--- src/rtl/space_invaders_pkg.sv ---
// Shared screen, formation geometry and scoring definitions for the
// alien collision stage and the laser block.
package space_invaders_pkg;

  localparam int SCREEN_WIDTH  = 640;
  localparam int SCREEN_HEIGHT = 480;
  localparam logic [9:0] PARK_X = 10'(SCREEN_WIDTH - 1);
  localparam logic [9:0] PARK_Y = 10'(SCREEN_HEIGHT - 1);

  localparam int ROWS      = 5;
  localparam int COLS      = 8;
  localparam int ALIEN_W   = 40;
  localparam int ALIEN_H   = 20;
  localparam int H_SPACING = 60;
  localparam int V_SPACING = 40;

  localparam int POINTS_TOP = 30;
  localparam int POINTS_MID = 20;
  localparam int POINTS_LOW = 10;

  localparam int EXPLODE_FRAMES = 8;

  localparam int NUM_ALIENS = ROWS * COLS;
  localparam int ROW_W      = $clog2(ROWS);
  localparam int COL_W      = $clog2(COLS);
  localparam int IDX_W      = $clog2(NUM_ALIENS);
  localparam int EXP_W      = $clog2(EXPLODE_FRAMES + 1);

  typedef enum logic [1:0] {
    IDLE = 2'd0,
    SCAN = 2'd1,
    DONE = 2'd2
  } hit_state_e;

  function automatic logic [15:0] row_points(
    input logic [ROW_W-1:0] row
  );
    if (row == '0)
      return 16'(POINTS_TOP);
    else if (row < ROW_W'(3))
      return 16'(POINTS_MID);
    else
      return 16'(POINTS_LOW);
  endfunction

endpackage

--- src/rtl/alien_hit_detector_if.sv ---
// Frame-tick, laser/formation inputs and hit/score/explosion
// outputs of the alien collision stage.
interface alien_hit_detector_if;
  import space_invaders_pkg::*;

  logic                  enable;
  logic                  newWave;
  logic [9:0]            xLaser;
  logic [9:0]            yLaser;
  logic [9:0]            xFormation;
  logic [9:0]            yFormation;
  logic                  killingAlien;
  logic [NUM_ALIENS-1:0] aliveMask;
  logic [5:0]            aliensLeft;
  logic [15:0]           score;
  logic                  waveCleared;
  logic                  explodeActive;
  logic [9:0]            explodeX;
  logic [9:0]            explodeY;
  logic                  busy;

  modport master (
    output enable, newWave,
    output xLaser, yLaser,
    output xFormation, yFormation,
    input  killingAlien, aliveMask,
    input  aliensLeft, score,
    input  waveCleared, explodeActive,
    input  explodeX, explodeY, busy
  );

  modport slave (
    input  enable, newWave,
    input  xLaser, yLaser,
    input  xFormation, yFormation,
    output killingAlien, aliveMask,
    output aliensLeft, score,
    output waveCleared, explodeActive,
    output explodeX, explodeY, busy
  );

endinterface

--- src/rtl/alien_hit_detector_explosion_timer.sv ---
// Holds the explosion marker visible for a fixed number of
// frame ticks after each hit.
module explosion_timer (
  input  logic clk,
  input  logic reset,
  input  logic load,
  input  logic tick,
  input  logic clear,
  output logic active
);
  import space_invaders_pkg::*;

  logic [EXP_W-1:0] cnt_q;
  logic [EXP_W-1:0] cnt_d;

  always_comb begin
    cnt_d = cnt_q;
    if (clear)
      cnt_d = '0;
    else if (load)
      cnt_d = EXP_W'(EXPLODE_FRAMES);
    else if (tick && cnt_q != '0)
      cnt_d = cnt_q - 1'b1;
  end

  always_ff @(posedge clk or posedge reset) begin
    if (reset)
      cnt_q <= '0;
    else
      cnt_q <= cnt_d;
  end

  assign active = (cnt_q != '0);

endmodule

--- src/rtl/alien_hit_detector.sv ---
// Collision stage: scans the alive formation once per frame tick
// against the latched laser and retires at most one alien.
module alien_hit_detector (
  input  logic                 clk,
  input  logic                 reset,
  alien_hit_detector_if.slave  bus
);
  import space_invaders_pkg::*;

  hit_state_e            state_q, state_d;
  logic [IDX_W-1:0]      k_q, k_d;
  logic [ROW_W-1:0]      row_q, row_d;
  logic [COL_W-1:0]      col_q, col_d;
  logic [10:0]           x0_q, x0_d;
  logic [10:0]           y0_q, y0_d;
  logic [9:0]            xl_q, xl_d;
  logic [9:0]            yl_q, yl_d;
  logic [9:0]            xf_q, xf_d;
  logic [NUM_ALIENS-1:0] alive_q, alive_d;
  logic [5:0]            left_q, left_d;
  logic [15:0]           score_q, score_d;
  logic [9:0]            ex_x_q, ex_x_d;
  logic [9:0]            ex_y_q, ex_y_d;
  logic                  kill_q, kill_d;
  logic                  clear_q, clear_d;

  logic        hit_load;
  logic        parked;
  logic        last_cell;
  logic        in_x, in_y;
  logic        on_screen;
  logic        hit;
  logic [10:0] xl_w, yl_w;
  logic [10:0] x_hi, y_hi;
  logic [16:0] score_sum;

  assign parked = (bus.xLaser == PARK_X)
               && (bus.yLaser == PARK_Y);

  assign xl_w = {1'b0, xl_q};
  assign yl_w = {1'b0, yl_q};
  assign x_hi = x0_q + 11'(ALIEN_W);
  assign y_hi = y0_q + 11'(ALIEN_H);

  // Low edge inclusive, high edge exclusive.
  assign in_x = (xl_w >= x0_q) && (xl_w < x_hi);
  assign in_y = (yl_w >= y0_q) && (yl_w < y_hi);
  assign on_screen = !x0_q[10] && !y0_q[10];

  assign hit = (state_q == SCAN)
            && alive_q[k_q]
            && in_x && in_y && on_screen;

  assign last_cell = (k_q == IDX_W'(NUM_ALIENS - 1));

  assign score_sum = {1'b0, score_q}
                   + {1'b0, row_points(row_q)};

  always_comb begin
    state_d  = state_q;
    k_d      = k_q;
    row_d    = row_q;
    col_d    = col_q;
    x0_d     = x0_q;
    y0_d     = y0_q;
    xl_d     = xl_q;
    yl_d     = yl_q;
    xf_d     = xf_q;
    alive_d  = alive_q;
    left_d   = left_q;
    score_d  = score_q;
    ex_x_d   = ex_x_q;
    ex_y_d   = ex_y_q;
    kill_d   = 1'b0;
    clear_d  = 1'b0;
    hit_load = 1'b0;

    if (bus.newWave) begin
      alive_d = '1;
      left_d  = 6'(NUM_ALIENS);
      state_d = IDLE;
    end else begin
      unique case (state_q)
        IDLE: begin
          if (bus.enable && !parked) begin
            xl_d    = bus.xLaser;
            yl_d    = bus.yLaser;
            xf_d    = bus.xFormation;
            x0_d    = {1'b0, bus.xFormation};
            y0_d    = {1'b0, bus.yFormation};
            k_d     = '0;
            row_d   = '0;
            col_d   = '0;
            state_d = SCAN;
          end
        end
        SCAN: begin
          if (hit) begin
            kill_d       = 1'b1;
            hit_load     = 1'b1;
            alive_d[k_q] = 1'b0;
            left_d       = left_q - 6'd1;
            clear_d      = (left_q == 6'd1);
            score_d      = score_sum[16] ? 16'hFFFF
                                         : score_sum[15:0];
            ex_x_d       = x0_q[9:0];
            ex_y_d       = y0_q[9:0];
            state_d      = DONE;
          end else if (last_cell) begin
            // A full miss also retires through DONE.
            state_d = DONE;
          end else begin
            k_d = k_q + 1'b1;
            if (col_q == COL_W'(COLS - 1)) begin
              col_d = '0;
              row_d = row_q + 1'b1;
              x0_d  = {1'b0, xf_q};
              y0_d  = y0_q + 11'(V_SPACING);
            end else begin
              col_d = col_q + 1'b1;
              x0_d  = x0_q + 11'(H_SPACING);
            end
          end
        end
        DONE: state_d = IDLE;
        default: state_d = IDLE;
      endcase
    end
  end

  always_ff @(posedge clk or posedge reset) begin
    if (reset) begin
      state_q <= IDLE;
      k_q     <= '0;
      row_q   <= '0;
      col_q   <= '0;
      x0_q    <= '0;
      y0_q    <= '0;
      xl_q    <= '0;
      yl_q    <= '0;
      xf_q    <= '0;
      alive_q <= '1;
      left_q  <= 6'(NUM_ALIENS);
      score_q <= '0;
      ex_x_q  <= '0;
      ex_y_q  <= '0;
      kill_q  <= 1'b0;
      clear_q <= 1'b0;
    end else begin
      state_q <= state_d;
      k_q     <= k_d;
      row_q   <= row_d;
      col_q   <= col_d;
      x0_q    <= x0_d;
      y0_q    <= y0_d;
      xl_q    <= xl_d;
      yl_q    <= yl_d;
      xf_q    <= xf_d;
      alive_q <= alive_d;
      left_q  <= left_d;
      score_q <= score_d;
      ex_x_q  <= ex_x_d;
      ex_y_q  <= ex_y_d;
      kill_q  <= kill_d;
      clear_q <= clear_d;
    end
  end

  explosion_timer u_explosion_timer (
    .clk    (clk),
    .reset  (reset),
    .load   (hit_load),
    .tick   (bus.enable),
    .clear  (bus.newWave),
    .active (bus.explodeActive)
  );

  assign bus.killingAlien = kill_q;
  assign bus.aliveMask    = alive_q;
  assign bus.aliensLeft   = left_q;
  assign bus.score        = score_q;
  assign bus.waveCleared  = clear_q;
  assign bus.explodeX     = ex_x_q;
  assign bus.explodeY     = ex_y_q;
  assign bus.busy         = (state_q != IDLE);

endmodule

--- src/flat_wrapper.sv ---
// flat-port wrapper written by rule: the top's interface ports become plain ports
module alien_hit_detector_flat import space_invaders_pkg::*;
  (clk, reset, bus_enable, bus_newWave, bus_xLaser, bus_yLaser, bus_xFormation, bus_yFormation, bus_killingAlien, bus_aliveMask, bus_aliensLeft, bus_score, bus_waveCleared, bus_explodeActive, bus_explodeX, bus_explodeY, bus_busy);
  alien_hit_detector_if bus_i ();
  input  logic clk;
  input  logic reset;
  input wire logic [$bits(bus_i.enable)-1:0] bus_enable;
  input wire logic [$bits(bus_i.newWave)-1:0] bus_newWave;
  input wire logic [$bits(bus_i.xLaser)-1:0] bus_xLaser;
  input wire logic [$bits(bus_i.yLaser)-1:0] bus_yLaser;
  input wire logic [$bits(bus_i.xFormation)-1:0] bus_xFormation;
  input wire logic [$bits(bus_i.yFormation)-1:0] bus_yFormation;
  output wire logic [$bits(bus_i.killingAlien)-1:0] bus_killingAlien;
  output wire logic [$bits(bus_i.aliveMask)-1:0] bus_aliveMask;
  output wire logic [$bits(bus_i.aliensLeft)-1:0] bus_aliensLeft;
  output wire logic [$bits(bus_i.score)-1:0] bus_score;
  output wire logic [$bits(bus_i.waveCleared)-1:0] bus_waveCleared;
  output wire logic [$bits(bus_i.explodeActive)-1:0] bus_explodeActive;
  output wire logic [$bits(bus_i.explodeX)-1:0] bus_explodeX;
  output wire logic [$bits(bus_i.explodeY)-1:0] bus_explodeY;
  output wire logic [$bits(bus_i.busy)-1:0] bus_busy;
  assign bus_i.enable = bus_enable;
  assign bus_i.newWave = bus_newWave;
  assign bus_i.xLaser = bus_xLaser;
  assign bus_i.yLaser = bus_yLaser;
  assign bus_i.xFormation = bus_xFormation;
  assign bus_i.yFormation = bus_yFormation;
  assign bus_killingAlien = bus_i.killingAlien;
  assign bus_aliveMask = bus_i.aliveMask;
  assign bus_aliensLeft = bus_i.aliensLeft;
  assign bus_score = bus_i.score;
  assign bus_waveCleared = bus_i.waveCleared;
  assign bus_explodeActive = bus_i.explodeActive;
  assign bus_explodeX = bus_i.explodeX;
  assign bus_explodeY = bus_i.explodeY;
  assign bus_busy = bus_i.busy;
  alien_hit_detector u_core (.clk(clk), .reset(reset), .bus(bus_i));
endmodule
--- config.mk ---
export PLATFORM = ihp-sg13g2
export DESIGN_NAME = alien_hit_detector_flat
export DESIGN_NICKNAME = d
export VERILOG_FILES = /design/src/rtl/space_invaders_pkg.sv /design/src/rtl/alien_hit_detector_if.sv /design/src/rtl/alien_hit_detector_explosion_timer.sv /design/src/rtl/alien_hit_detector.sv /design/src/flat_wrapper.sv
export SDC_FILE = /design/constraint.sdc
export NUM_CORES = 1
export LEC_CHECK = 0
export ABC_AREA = 1
export BUFFER_PORTS_ARGS = -buffer_cell sg13g2_buf_4
export CAP_MARGIN = 20
export CELL_PAD_IN_SITES_DETAIL_PLACEMENT = 1
export CELL_PAD_IN_SITES_GLOBAL_PLACEMENT = 1
export CORE_AREA = 30 30 218 221
export CTS_CLUSTER_DIAMETER = 150
export DETAILED_ROUTE_END_ITERATION = 8
export DIE_AREA = 0 0 248 251
export PLACE_DENSITY_LB_ADDON = 0.1
export RECOVER_POWER = 50
export SLEW_MARGIN = 20
export SYNTH_ARGS = -nofsm -noshare
export SYNTH_HDL_FRONTEND = slang
export SYNTH_SLANG_ARGS = --single-unit
--- constraint.sdc ---
create_clock -name clk -period 8.9 [get_ports clk]
set_input_delay 0.89 -clock clk [delete_from_list [all_inputs] [get_ports clk]]
set_output_delay 0.89 -clock clk [all_outputs]
set_load 0.02 [all_outputs]
* Yosys cells after proc, flatten, opt, wreduce, memory -nomap -nowiden
Index checks and enable logic that the tools add are counted.
** Word-level totals
- Register bits :: 154
- Memories :: 0
- Latch bits :: 0
- Memory bits (writable) :: 0
- Bits in read-only memories :: 0
- Output and inout port bits :: 86
** Cells by class
- $add $sub $neg :: 10
- Shift operators :: 0
- Reduce and logical (&&, ||, !) cells :: 28
- Divide/modulo/power cells :: 0
- Bitwise gates (word level) :: 3
- Multiplexer cells :: 50
- $mul :: 0
- Order comparisons :: 7
- Equality and inequality tests :: 12
** Operator list (count)
- 40-bit 2-to-1 mux :: 3
- 11-bit 2-to-1 mux :: 8
- 11-bit one-hot mux with 2 select lines :: 2
- 40-bit AND :: 1
- 40-bit inverter :: 1
- 6-bit 2-to-1 mux :: 6
- 11-bit by 6-bit adder with 11-bit output (second input constant) :: 3
- 16-bit 2-to-1 mux :: 2
- 10-bit by 11-bit greater-or-equal comparator with 1-bit output :: 2
- 10-bit by 11-bit less-than comparator with 1-bit output :: 2
- 3-bit 2-to-1 mux :: 7
- 16-bit by 16-bit adder with 17-bit output :: 1
- 4-bit 2-to-1 mux :: 3
- 3-bit one-hot mux with 2 select lines :: 2
- 6-bit one-hot mux with 2 select lines :: 1
- 11-bit by 5-bit adder with 11-bit output (second input constant) :: 1
- 1-bit logical AND :: 11
- 10-bit equality test (second input constant) :: 1
- 10-bit by 9-bit equality test with 1-bit output (second input constant) :: 1
- 1-bit 2-to-1 mux :: 8
- 2-bit 2-to-1 mux :: 4
- 2-bit nonzero test :: 4
- 6-bit by 7-bit less-than comparator with 1-bit output (second input constant) :: 1
- 3-bit by 1-bit adder with 3-bit output (second input constant) :: 2
- 27 further kinds :: 33

* Logic depth before layout (Yosys ltp)
Gate-level depths: netlist (run 1).
- Depth in word-level cells :: 11
- Mapped depth :: 21

* Hierarchy
From an unflattened synthesis (run 1), not the netlist that was laid out.
** Second synthesis, totals
- Cell total of the unflattened synthesis :: 1096
- Area total of the unflattened synthesis :: 15400.3 µm²
** By module, submodules not included
- alien_hit_detector :: times used 1, area an instance 14964.8 µm², cells an instance 1063
- explosion_timer :: times used 1, area an instance 435.5 µm², cells an instance 33

* Worst setup path before layout (run 1)
OpenSTA, ideal clock, no wires.
- Path type :: input to register
- Start point :: input bus_xLaser[6]
- End point :: register u_core.xl_q[9]
- Buffers on the path :: 2
- Stages :: 7
- Arrival time :: 1.799 ns
- Required time :: 8.778 ns
- Slack :: 6.980 ns
- Cells stage by stage :: inv_1 nor4_1 nand4_1 nand3_1 buf_1 buf_1 mux2_1
** On the way
- Word-level cells in the longest chain between the ends :: 5
** RTL lines
- from (decl) :: line flat_wrapper.sv:9 : input wire logic [$bits(bus_i.xLaser)-1:0] bus_xLaser;
- 10-bit equality test :: line alien_hit_detector.sv:37 : assign parked = (bus.xLaser == PARK_X)
- 1-bit logical AND :: line alien_hit_detector.sv:38 : && (bus.yLaser == PARK_Y);
- 1-bit logical NOT :: line alien_hit_detector.sv:85 : if (bus.enable && !parked) begin
- 1-bit logical AND :: line alien_hit_detector.sv:85
- 3-bit AND reduction (no line)
- to (signal assigned) :: line alien_hit_detector.sv:156 : xl_q <= xl_d;
- to (decl) :: line alien_hit_detector.sv:16 : logic [9:0] xl_q, xl_d;
Every way passes these cells.
A chain may end at the register's enable or synchronous reset.

* Final worst setup path (run 1)
- Start point :: register u_core.k_q[2]
- End point :: register u_core.alive_q[11], in the netlist u_core.bus.aliveMask[11]
** On the way
- Word-level cells in the longest chain between the ends :: 9
** RTL lines
- from (decl) :: line alien_hit_detector.sv:11 : logic [IDX_W-1:0] k_q, k_d;
- from (signal assigned) :: line alien_hit_detector.sv:151 : k_q <= k_d;
- 6-bit by 7-bit less-than comparator with 1-bit output (not written as such) or 6-bit by 1-bit greater-or-equal comparator with 1-bit output (tied branches) :: line alien_hit_detector.sv:101 : alive_d[k_q] = 1'b0;
- 1-bit logical AND (not written as such) :: line alien_hit_detector.sv:101
- 1-bit 2-to-1 mux (not written as such) :: line alien_hit_detector.sv:101
- 1-bit demux with 6-bit select :: line alien_hit_detector.sv:101
- 40-bit inverter (no line)
- 40-bit AND (no line)
- 40-bit 2-to-1 mux :: line alien_hit_detector.sv:98 : if (hit) begin
- 40-bit 2-to-1 mux :: line alien_hit_detector.sv:83 : unique case (state_q)
- 40-bit 2-to-1 mux :: line alien_hit_detector.sv:78 : if (bus.newWave) begin
- to (signal assigned) :: line alien_hit_detector.sv:159 : alive_q <= alive_d;
- to (decl) :: line alien_hit_detector.sv:19 : logic [NUM_ALIENS-1:0] alive_q, alive_d;
Parallel ways exist; a longest one is shown, timed or not. The select of a mux whose other input is x is not followed.

==> flow_metrics.tcl, run 1 <==
set metrics [dict create \
    fp.dieArea_um2 62250 \
    wl_per_cell_um 28.28 \
    core_area_um2 35470 \
    syn-num-nets 1154 \
    cp-end-kind "register" \
    setup_violations 0 \
    dp_hpwl_mm 29.76 \
    grt_pass1_vias 8359 \
    internal_power_w 0.001958 \
    syn_inst 1110 \
    cts_resized 0 \
    synth_top_area_share 0.4803 \
    syn_area_um2 15710 \
    combPwrFrac 0.264 \
    startpoint_type "register" \
    power_leakage_nw 1035 \
    clk_path_buf_depth 3 \
    finalMaxSlewViolations 0 \
    switchingPower_w 0.0008104 \
    drive_gt1_frac 0.1118 \
    antenna_cells 0 \
    dr.pass1.iters 4 \
    grt_use_total 0.08021 \
    status "finished, violations left" \
    rows 50 \
    layout_common_cells "263 x nand2_1, 171 x buf_1, 160 x o21ai_1, 154 x dfrbpq_1, 150 x inv_1" \
    place_area_um2 17550 \
    initialDrtViolationCount 362 \
    p_per_area_nw_per_um2 150.0 \
    hold_class "reg2reg" \
    grt_pass1_wl_mm 58.31 \
    cts_buffers 49 \
    ys_ff_latch 154 \
    antenna_left 0 \
    htree_levels 5 \
    drcViolationCount 0 \
    path_class "reg2reg" \
    rsz0062_at_grt "no" \
    ys.warnings.count 1 \
    required_ns 9.14 \
    synthTopCellsByArea "dfrbpq_1 48%, nand2_1 12%, o21ai_1 9.2%, inv_1 5.0%, nor2_1 3.2%" \
    ir_drop_mv 5.209 \
    vias 7844 \
    synth_cell_types 29 \
    hold_violations 0 \
    finalCritPeriodShare 0.3444 \
    pwr-share-clk 0.281 \
    start_util 0.4428 \
    drv_fanout 1 \
    violations "fanout limit" \
    final_nets 1364 \
    fin_tns_setup_ns 0 \
    grt_max_degree 17 \
    cts_tree "done" \
    tapCellCount 0 \
    clock_latency_ns 0.37 \
    synth_seq_area_share 0.4803 \
    cts_root_buf "buf_8" \
    arrival_ns 3.30 \
    gp_congestion 0.5137 \
    clock_skew_ns 0.005357 \
    path_clk_slew_ns 0.03 \
    cts_setup_buffers 0 \
    period_needed_ns 3.065 \
    max_freq_mhz 326.3 \
    postSynthAreaPerCell_um2 14.15 \
    multiInputGateArea_um2 6679 \
    p_seq_frac 0.455 \
    areaGrowthSynthToFinish_pct 17.57 \
    cts.sinks 154 \
    die_h_um 251 \
    yosysTopAreaCell "dfrbpq_1" \
    io_pins 130 \
    max-cap-violations 0 \
    io_buffers 129 \
    relSlewSlack 0.8151 \
    regArea_um2 7544 \
    path_max_fanout 8 \
    die_w_um 248 \
    final_common_cell "nand2_1" \
    drt-total-wl_mm 37.45 \
    fin_area_um2 18470 \
    worstMarginPinSlew_ns 0.4636 \
    fill_cells 2508 \
    cts-hold-fix-buffers 0 \
    vias_per_cell 5.924 \
    grt-ovfl-total 0 \
    antenna_found_initial 0 \
    switching_share 0.2926 \
]
## critical path, cell delays in order, from the launching register on
cell      delay [ns]
dfrbpq_1        0.25
buf_1           0.18
inv_1           0.13
nor2_1          0.28
buf_1           0.23
a22oi_1         0.10
nor2b_1         0.10
a21oi_1         0.09
nor2_1          0.05
nand2_1         0.07
nand4_1         0.13
nor2b_1         0.11
nand3_1         0.34
buf_1           0.24
buf_1           0.18
buf_1           0.16
buf_1           0.17
o21ai_1         0.11
## cell type report
class | count | area share
sequential | 154 | 0.4085
multi-input combinational | 750 | 0.3617
timing repair buffer | 214 | 0.1010
clock buffer | 49 | 0.08145
inverter | 151 | 0.04559
clock inverter | 6 | 0.001769
## path summary, 6_finish.rpt
check / depth (start not counted) / slack (ns) / from / endpoint
setup / recovery: 17 / 5.84 / u_core.k_q[2] / u_core.bus.aliveMask[11]
hold / removal: 2 / 0.29 / u_core.bus.aliveMask[10] / u_core.bus.aliveMask[10]
setup reg to reg: 17 / 5.84 / u_core.k_q[2] / u_core.bus.aliveMask[11]
hold reg to reg: 2 / 0.29 / u_core.bus.aliveMask[10] / u_core.bus.aliveMask[10]
max in group asynchronous: 8 / 6.53 / reset / u_core.bus.aliveMask[30]
min in group asynchronous: 2 / 0.98 / reset / u_core.u_explosion_timer.cnt_q[1]
## routing by layer
metal | part of all wire | global-route usage | up-vias | wire length (um)
Metal3 | 0.45 | 0.1293 | 73 | 16860
Metal2 | 0.54 | 0.1993 | 3670 | 20110
Metal5 | 0 | 0 | - | 0
Metal1 | - | - | 4101 | -
Metal4 | 0.013 | 0 | 0 | 479
## kinds of logic (layout without fill, tap and decap cells)
| kind of cell | Yosys count | in the layout | share of synthesized area |
|---|---|---|---|
| buffers and inverters | 206 | 420 | 0.09449 |
| and+or+nand+nor | 485 | 485 | 0.2526 |
| muxes | 7 | 7 | 0.008086 |
| AOI/OAI and AO/OA | 224 | 224 | 0.1330 |
| DFF | 154 | 154 | 0.4803 |
| xor gates and xnor gates | 34 | 34 | 0.03142 |
## power by group through the flow
stage	sequential, W	combinational, W	clock [W]
after floorplan	0.00126	0.000556	0
after global placement	0.00127	0.000757	0
after detailed placement	0.00127	0.000775	0
after CTS	0.00127	0.000782	0.000781
after global routing	0.00128	0.000825	0.000814
final	0.00126	0.000731	0.000778
## stage by stage
step	util	total power [W]	worst slack, ns	hold slack [ns]	instances
finish	0.5206	0.002769	5.835	0.2868	1324
global route	0.5206	0.002920	5.505	0.2981	1324
CTS	0.5382	0.002832	5.868	0.2889	1324
detailed placement	0.4949	0.002048	5.725	0.2810	1269
global placement	0.4949	0.002027	5.870	0.2750	1269
floorplan	-	0.001816	5.179	0.2647	1110
## flip-flops by register name, summed over array words and instances, names as in the netlist, 2 cells and up
signal and count:
u_core.xf_q 10, u_core.state_q 2, u_core.u_explosion_timer.cnt_q 4, u_core.bus.aliveMask 40
u_core.xl_q 10, u_core.y0_q 11, u_core.yl_q 10, u_core.bus.explodeY 10
u_core.row_q 3, u_core.bus.score 16, u_core.x0_q 11, u_core.bus.explodeX 10
u_core.bus.aliensLeft 6, u_core.k_q 6, u_core.col_q 3
## cell usage after synthesis, drive strengths merged
| library cell | count |
|---|---|
| nand2 | 300 |
| o21ai | 160 |
| dfrbpq | 154 |
| inv | 151 |
| nor2 | 76 |
| buf | 55 |
| a21oi | 44 |
| nand3 | 42 |
| xnor2 | 27 |
| nor3 | 24 |
| nand2b | 15 |
| a22oi | 12 |
| nor2b | 8 |
| mux2 | 7 |
| nand4 | 7 |
| nor4 | 7 |
| xor2 | 7 |
| a21o | 4 |
| a221oi | 4 |
| and2 | 3 |
| nand3b | 3 |
Note: power is estimated with default switching activity, not from simulation.
==> run 2, diff against run 1 <==
==> constraint.sdc (replaced) <==
create_clock -name clk -period 2.85 [get_ports clk]
set_input_delay 0.285 -clock clk [delete_from_list [all_inputs] [get_ports clk]]
set_output_delay 0.285 -clock clk [all_outputs]
set_load 0.02 [all_outputs]
==> run 2 against run 1 <==
The flow still finishes with violations (fanout limit). Core utilization rose by 0.83 points. Critical path depth did not move. Clock power rose to 3.1 times the previous value. Final cell count rose by 0.23%. Die area did not move. Critical path type unchanged. Largest power group unchanged.
==> flow_metrics.tcl, run 2 (synthesis gave the netlist of run 1 again) <==
set metrics [dict create \
    cts.sinks 154 \
    layout_common_cells "263 x nand2_1, 160 x o21ai_1, 154 x dfrbpq_1, 150 x inv_1, 134 x buf_1" \
    vias 7727 \
    setup_slack_ns 0.4086 \
    grt-ovfl-total 0 \
    grt_pass1_wl_mm 58.16 \
    final_common_cell "nand2_1" \
    dr.pass1.iters 4 \
    pwr-share-clk 0.280 \
    die_w_um 248 \
    drcViolationCount 0 \
    areaGrowthSynthToFinish_pct 19.45 \
    clock_skew_ns 0.006738 \
    finalMaxSlewViolations 0 \
    relSlewSlack 0.8167 \
    cts_resized 0 \
    antenna_left 0 \
    p_per_area_nw_per_um2 461.4 \
    max_freq_mhz 409.6 \
    htree_levels 5 \
    arrival_ns 2.68 \
    drive_gt1_frac 0.1424 \
    hold_class "in2reg" \
    r2r_slack_ns 0.41 \
    dp_hpwl_mm 29.75 \
    fp.dieArea_um2 62250 \
    path_class "reg2reg" \
    rows 50 \
    die_h_um 251 \
    drv_fanout 1 \
    hold_violations 0 \
    cts_setup_buffers 0 \
    rsz0062_at_grt "no" \
    path_max_fanout 8 \
    combPwrFrac 0.266 \
    violations "fanout limit" \
    grt_pass1_vias 8388 \
    cp-end-kind "register" \
    core_area_um2 35470 \
    io_buffers 129 \
    fin_tns_setup_ns 0 \
    ir_drop_mv 8.097 \
    switching_share 0.2898 \
    grt_max_degree 17 \
    switchingPower_w 0.002509 \
    tapCellCount 0 \
    worstMarginPinSlew_ns 0.4596 \
    antenna_found_initial 0 \
    p_seq_frac 0.454 \
    setup_violations 0 \
    startpoint_type "register" \
    antenna_cells 0 \
    status "finished, violations left" \
    final_nets 1367 \
    clk_path_buf_depth 3 \
    drt-total-wl_mm 37.27 \
    vias_per_cell 5.823 \
    place_ws_ns 0.4639 \
    io_pins 130 \
    period_needed_ns 2.441 \
    cts_tree "done" \
    cts-hold-fix-buffers 0 \
    clock_latency_ns 0.37 \
    gp_congestion 0.5112 \
    path_clk_slew_ns 0.03 \
    grt_use_total 0.08055 \
    max-cap-violations 0 \
    cts_root_buf "buf_8" \
    dp.cells 1272 \
    required_ns 3.09 \
    stdcell_count 1327 \
    largest_reg_flops 40 \
    cts_buffers 49 \
    start_util 0.4428 \
    internal_power_w 0.006148 \
    wl_per_cell_um 28.09 \
    power_leakage_nw 1023 \
    finalCritPeriodShare 0.8566 \
    initialDrtViolationCount 339 \
]
[run 2: cell types whose count changed in the layout (fill, tap and decap cells not counted)]
cell           delta
buf_1            -37
buf_2             +3
buf_4            +38
dlygate4sd2_1     -1
[run 2: critical path: stages (launching register included)]
cell,delay (ns)
dfrbpq_1,0.24
buf_1,0.15
nor2_1,0.28
buf_1,0.24
nand2_1,0.08
o21ai_1,0.05
nor2_1,0.07
nand2_1,0.04
nand2_1,0.05
nand2_1,0.05
nor2_1,0.03
nand2_1,0.07
nand3_1,0.10
nor2_2,0.11
nand3_1,0.25
buf_2,0.22
buf_1,0.18
o21ai_1,0.12
[run 2: per-stage QoR]
step           hold slack, ns  power (W)    util  area [um^2]
6_report              0.08628   0.008657  0.5290        18760
5_1_grt               0.05633   0.009148  0.5290        18760
4_1_cts               0.06324   0.008818  0.5395        19140
3_5_place_dp           0.2815   0.006381  0.4962        17600
3_3_place_gp           0.2754   0.006308  0.4962        17600
2_1_floorplan          0.2647   0.005655       -        15710
[run 2: final timing paths]
| check | startpoint | end | depth (start not counted) |
|---|---|---|---|
| setup / recovery | u_core.k_q[2] | u_core.bus.explodeX[7] | 17 |
| hold / removal | bus_newWave | u_core.state_q[1] | 2 |
| setup reg to reg | u_core.k_q[2] | u_core.bus.explodeX[7] | 17 |
| hold reg to reg | u_core.bus.aliveMask[23] | u_core.bus.aliveMask[23] | 2 |
| max in group asynchronous | reset | u_core.bus.score[2] | 5 |
| min in group asynchronous | reset | u_core.u_explosion_timer.cnt_q[1] | 2 |
[run 2: power by group through the flow]
stage	clock (W)	sequential, W	combinational [W]
2_1_floorplan	0	0.00392	0.00174
6_report	0.00242	0.00393	0.00230
3_5_place_dp	0	0.00398	0.00241
4_1_cts	0.00244	0.00395	0.00243
5_1_grt	0.00254	0.00399	0.00261
3_3_place_gp	0	0.00396	0.00234
[run 2: per-layer routing]
metal / up-vias / wire length (um) / track usage
Metal1: 4123 / - / -
Metal2: 3532 / 20220 / 0.2044
Metal3: 72 / 16460 / 0.1265
Metal4: 0 / 597 / 0
Metal5: - / 0 / 0
[run 2: area by class of cell]
| cell class | count | area, um^2 |
|---|---|---|
| Clock buffer | 49 | 1504 |
| Clock inverter | 6 | 32.66 |
| Fill cell | 2494 | 16710 |
| Inverter | 151 | 841.9 |
| Multi-Input combinational cell | 750 | 6679 |
| Sequential cell | 154 | 7544 |
| Timing Repair Buffer | 217 | 2161 |
==> run 3, diff against run 2 <==
--- a/config.mk
+++ b/config.mk
@@ -10,13 +10,14 @@
 export CAP_MARGIN = 20
 export CELL_PAD_IN_SITES_DETAIL_PLACEMENT = 1
 export CELL_PAD_IN_SITES_GLOBAL_PLACEMENT = 1
-export CORE_AREA = 30 30 218 221
+export CORE_AREA = 30 30 216 219
 export CTS_CLUSTER_DIAMETER = 150
 export DETAILED_ROUTE_END_ITERATION = 8
-export DIE_AREA = 0 0 248 251
+export DIE_AREA = 0 0 246 249
 export PLACE_DENSITY_LB_ADDON = 0.1
 export RECOVER_POWER = 50
 export SLEW_MARGIN = 20
 export SYNTH_ARGS = -nofsm -noshare
 export SYNTH_HDL_FRONTEND = slang
+export SYNTH_HIERARCHICAL = 1
 export SYNTH_SLANG_ARGS = --single-unit
==> run 3 against run 2 <==
Final cell count shrank 0.75%. Final area shrank 1.1%. Clock-buffer cell count is the same. Largest power group unchanged. The run still ends with fanout limit unresolved. Highest routed layer unchanged. Non-clock buffer count grew 1. Setup slack gained 0.029 ns. Area after synthesis shrank 2.0%.
==> flow_metrics.tcl, run 3 <==
set metrics [dict create \
    gp_congestion 0.5260 \
    synth.most_common_cell "nand2_1" \
    grt_pass1_vias 8161 \
    relSlewSlack 0.8619 \
    p_per_area_nw_per_um2 438.4 \
    required_ns 3.09 \
    path_max_fanout 8 \
    synth_common_cells "280 x nand2_1, 154 x dfrbpq_1, 141 x inv_1" \
    cp-end-kind "register" \
    stdcell_count 1317 \
    violations "fanout limit" \
    clock_latency_ns 0.37 \
    fp.dieArea_um2 61250 \
    htree_levels 5 \
    final_util 0.5394 \
    initialDrtViolationCount 337 \
    path_class "reg2reg" \
    startpoint_type "register" \
    rsz0062_at_grt "no" \
    path_clk_slew_ns 0.03 \
    grt_max_degree 17 \
    wl_metal4_um 312 \
    arrival_ns 2.65 \
    period_needed_ns 2.412 \
    setup_violations 0 \
    place_ws_ns 0.4593 \
    synthXorXnorAreaFrac 0.02356 \
    synth_seq_area_share 0.4899 \
    final_nets 1357 \
    final_common_cell "nand2_1" \
    die_w_um 246 \
    cts_buffers 49 \
    cts_setup_buffers 0 \
    cts-hold-fix-buffers 0 \
    yosysTopAreaCell "dfrbpq_1" \
    vias_per_cell 5.767 \
    dominantRegCellSynth "dfrbpq_1" \
    syn_area_um2 15400 \
    clock_skew_ns 0.01021 \
    wl_metal2_mm 18.94 \
    synth_comb_area_leader "simple AND/OR/NAND/NOR gates" \
    synth_top_area_share 0.4899 \
    yosys.area_share.simple 0.2647 \
    max_freq_mhz 414.6 \
    hold_class "in2reg" \
    rows 49 \
    cts.sinks 154 \
    drv_fanout 1 \
    critical_path.startpoint "u_core/k_q[1]" \
    dp.cells 1262 \
    syn-num-nets 1140 \
    layout_common_cells "280 x nand2_1, 154 x dfrbpq_1, 147 x inv_1, 130 x buf_1, 122 x o21ai_1" \
    antenna_cells 0 \
    areaGrowthSynthToFinish_pct 20.51 \
    max-cap-violations 0 \
    ys_ff_latch 154 \
    synth_cell_types 31 \
    start_util 0.4476 \
    syn_inst 1096 \
    io_pins 130 \
    min_from "bus_yFormation[0]" \
    power_leakage_nw 969.3 \
    grt_pass1_wl_mm 55.12 \
    largest_reg_flops 40 \
    grt_use_total 0.07656 \
    ys.warnings.count 5 \
    synth_compound_area_frac 0.1234 \
    cts_root_buf "buf_8" \
    tapCellCount 0 \
    drive_gt1_frac 0.1374 \
    fill_cells 2420 \
    finalMaxSlewViolations 0 \
    grt-ovfl-total 0 \
    antenna_left 0 \
    vias 7595 \
    power_w 0.008137 \
    synthTopCellsByArea "dfrbpq_1 49%, nand2_1 13%, o21ai_1 7.2%, inv_1 5.0%, nor2_1 4.3%" \
    fin_tns_setup_ns 0 \
    synth_mux_area_frac 0.005891 \
    cts_tree "done" \
    core_area_um2 34410 \
    dr.pass1.iters 4 \
    wl_per_cell_um 27.17 \
    antenna_found_initial 0 \
    status "finished, violations left" \
    setup_slack_ns 0.4377 \
    dp_hpwl_mm 28.67 \
    clk_path_buf_depth 3 \
    hold_violations 0 \
    postSynthAreaPerCell_um2 14.05 \
    die_h_um 249 \
    io_buffers 129 \
    cts_resized 0 \
    finalCritPeriodShare 0.8464 \
    wl_metal3_mm 16.53 \
    worstMarginPinSlew_ns 0.3462 \
    drt-total-wl_mm 35.78 \
    ir_drop_mv 6.564 \
    r2r_start "u_core/k_q[1]" \
    drcViolationCount 0 \
]
-- run 3: cell types whose count changed after synthesis, sizes merged, moves of 4 or more --
cell    before  now
o21ai      160  122
or2          0    5
nor3        24   19
nor2        76  102
xnor2       27   20
a21oi       44   62
a221oi       4    8
-- run 3: critical path, cell delays in order, from the launching register on --
cell and delay, ns:
dfrbpq_1 0.28, nand2_2 0.12, nor2_1 0.27, buf_2 0.19, nand2_1 0.08, nand2_1 0.05
nor2_1 0.04, nand2_1 0.03, nand2_1 0.05, nand2_1 0.05, nor2_1 0.03, nand2_1 0.05
nand2_1 0.06, nor2_2 0.06, nand2_2 0.05, or2_1 0.20, nand2_2 0.08, nand2_2 0.12
nand2_2 0.13, buf_1 0.19, nor2_1 0.07, a21oi_1 0.07
-- run 3: path summary, 6_finish.rpt --
path | to | slack, ns | cells past startpoint
max | u_core/y0_q[6] | 0.44 | 21
min | u_core/y0_q[0] | 0.1 | 3
max reg2reg | u_core/y0_q[6] | 0.44 | 21
min reg2reg | u_core/bus.score[0] | 0.28 | 1
max in group asynchronous | u_core/bus.aliveMask[26] | 1.64 | 5
min in group asynchronous | u_core/u_explosion_timer/cnt_q[2] | 0.34 | 2
-- run 3: logic make-up (layout without fill, tap and decap cells) --
group | Yosys count | in the layout
AO/OA/AOI/OAI | 202 | 202
XOR/XNOR | 25 | 25
buffers and inverters | 201 | 422
flip-flops | 154 | 154
multiplexers | 5 | 5
AND/OR/NAND/NOR | 509 | 509
-- run 3: cell type report --
type | count | area [um^2] | share of cell area
Clock buffer | 49 | 1504 | 0.08104
Clock inverter | 6 | 32.66 | 0.001760
Inverter | 149 | 836.4 | 0.04507
Multi-Input combinational cell | 741 | 6432 | 0.3466
Sequential cell | 154 | 7544 | 0.4065
Timing Repair Buffer | 218 | 2210 | 0.1191
-- run 3: power by group --
| part | total (W) | internal (W) | switching (W) |
|---|---|---|---|
| Clock | 0.00243 | 0.00167 | 0.000756 |
| Sequential | 0.00381 | 0.00354 | 0.000269 |
| Combinational | 0.00190 | 0.000700 | 0.00120 |
-- run 3: stage by stage --
step | hold slack, ns | cell area [um^2]
floorplan | 0.2613 | 15400
global placement | 0.2723 | 17340
detailed placement | 0.2787 | 17340
CTS | 0.06225 | 18870
global route | 0.06154 | 18560
finish | 0.09689 | 18560
-- run 3: layer usage --
metal,global-route usage,vias up,part of all wire
Metal5,0,-,0
Metal4,0,0,0.0087
Metal3,0.1268,53,0.46
Metal2,0.1858,3492,0.53
Metal1,-,4050,-
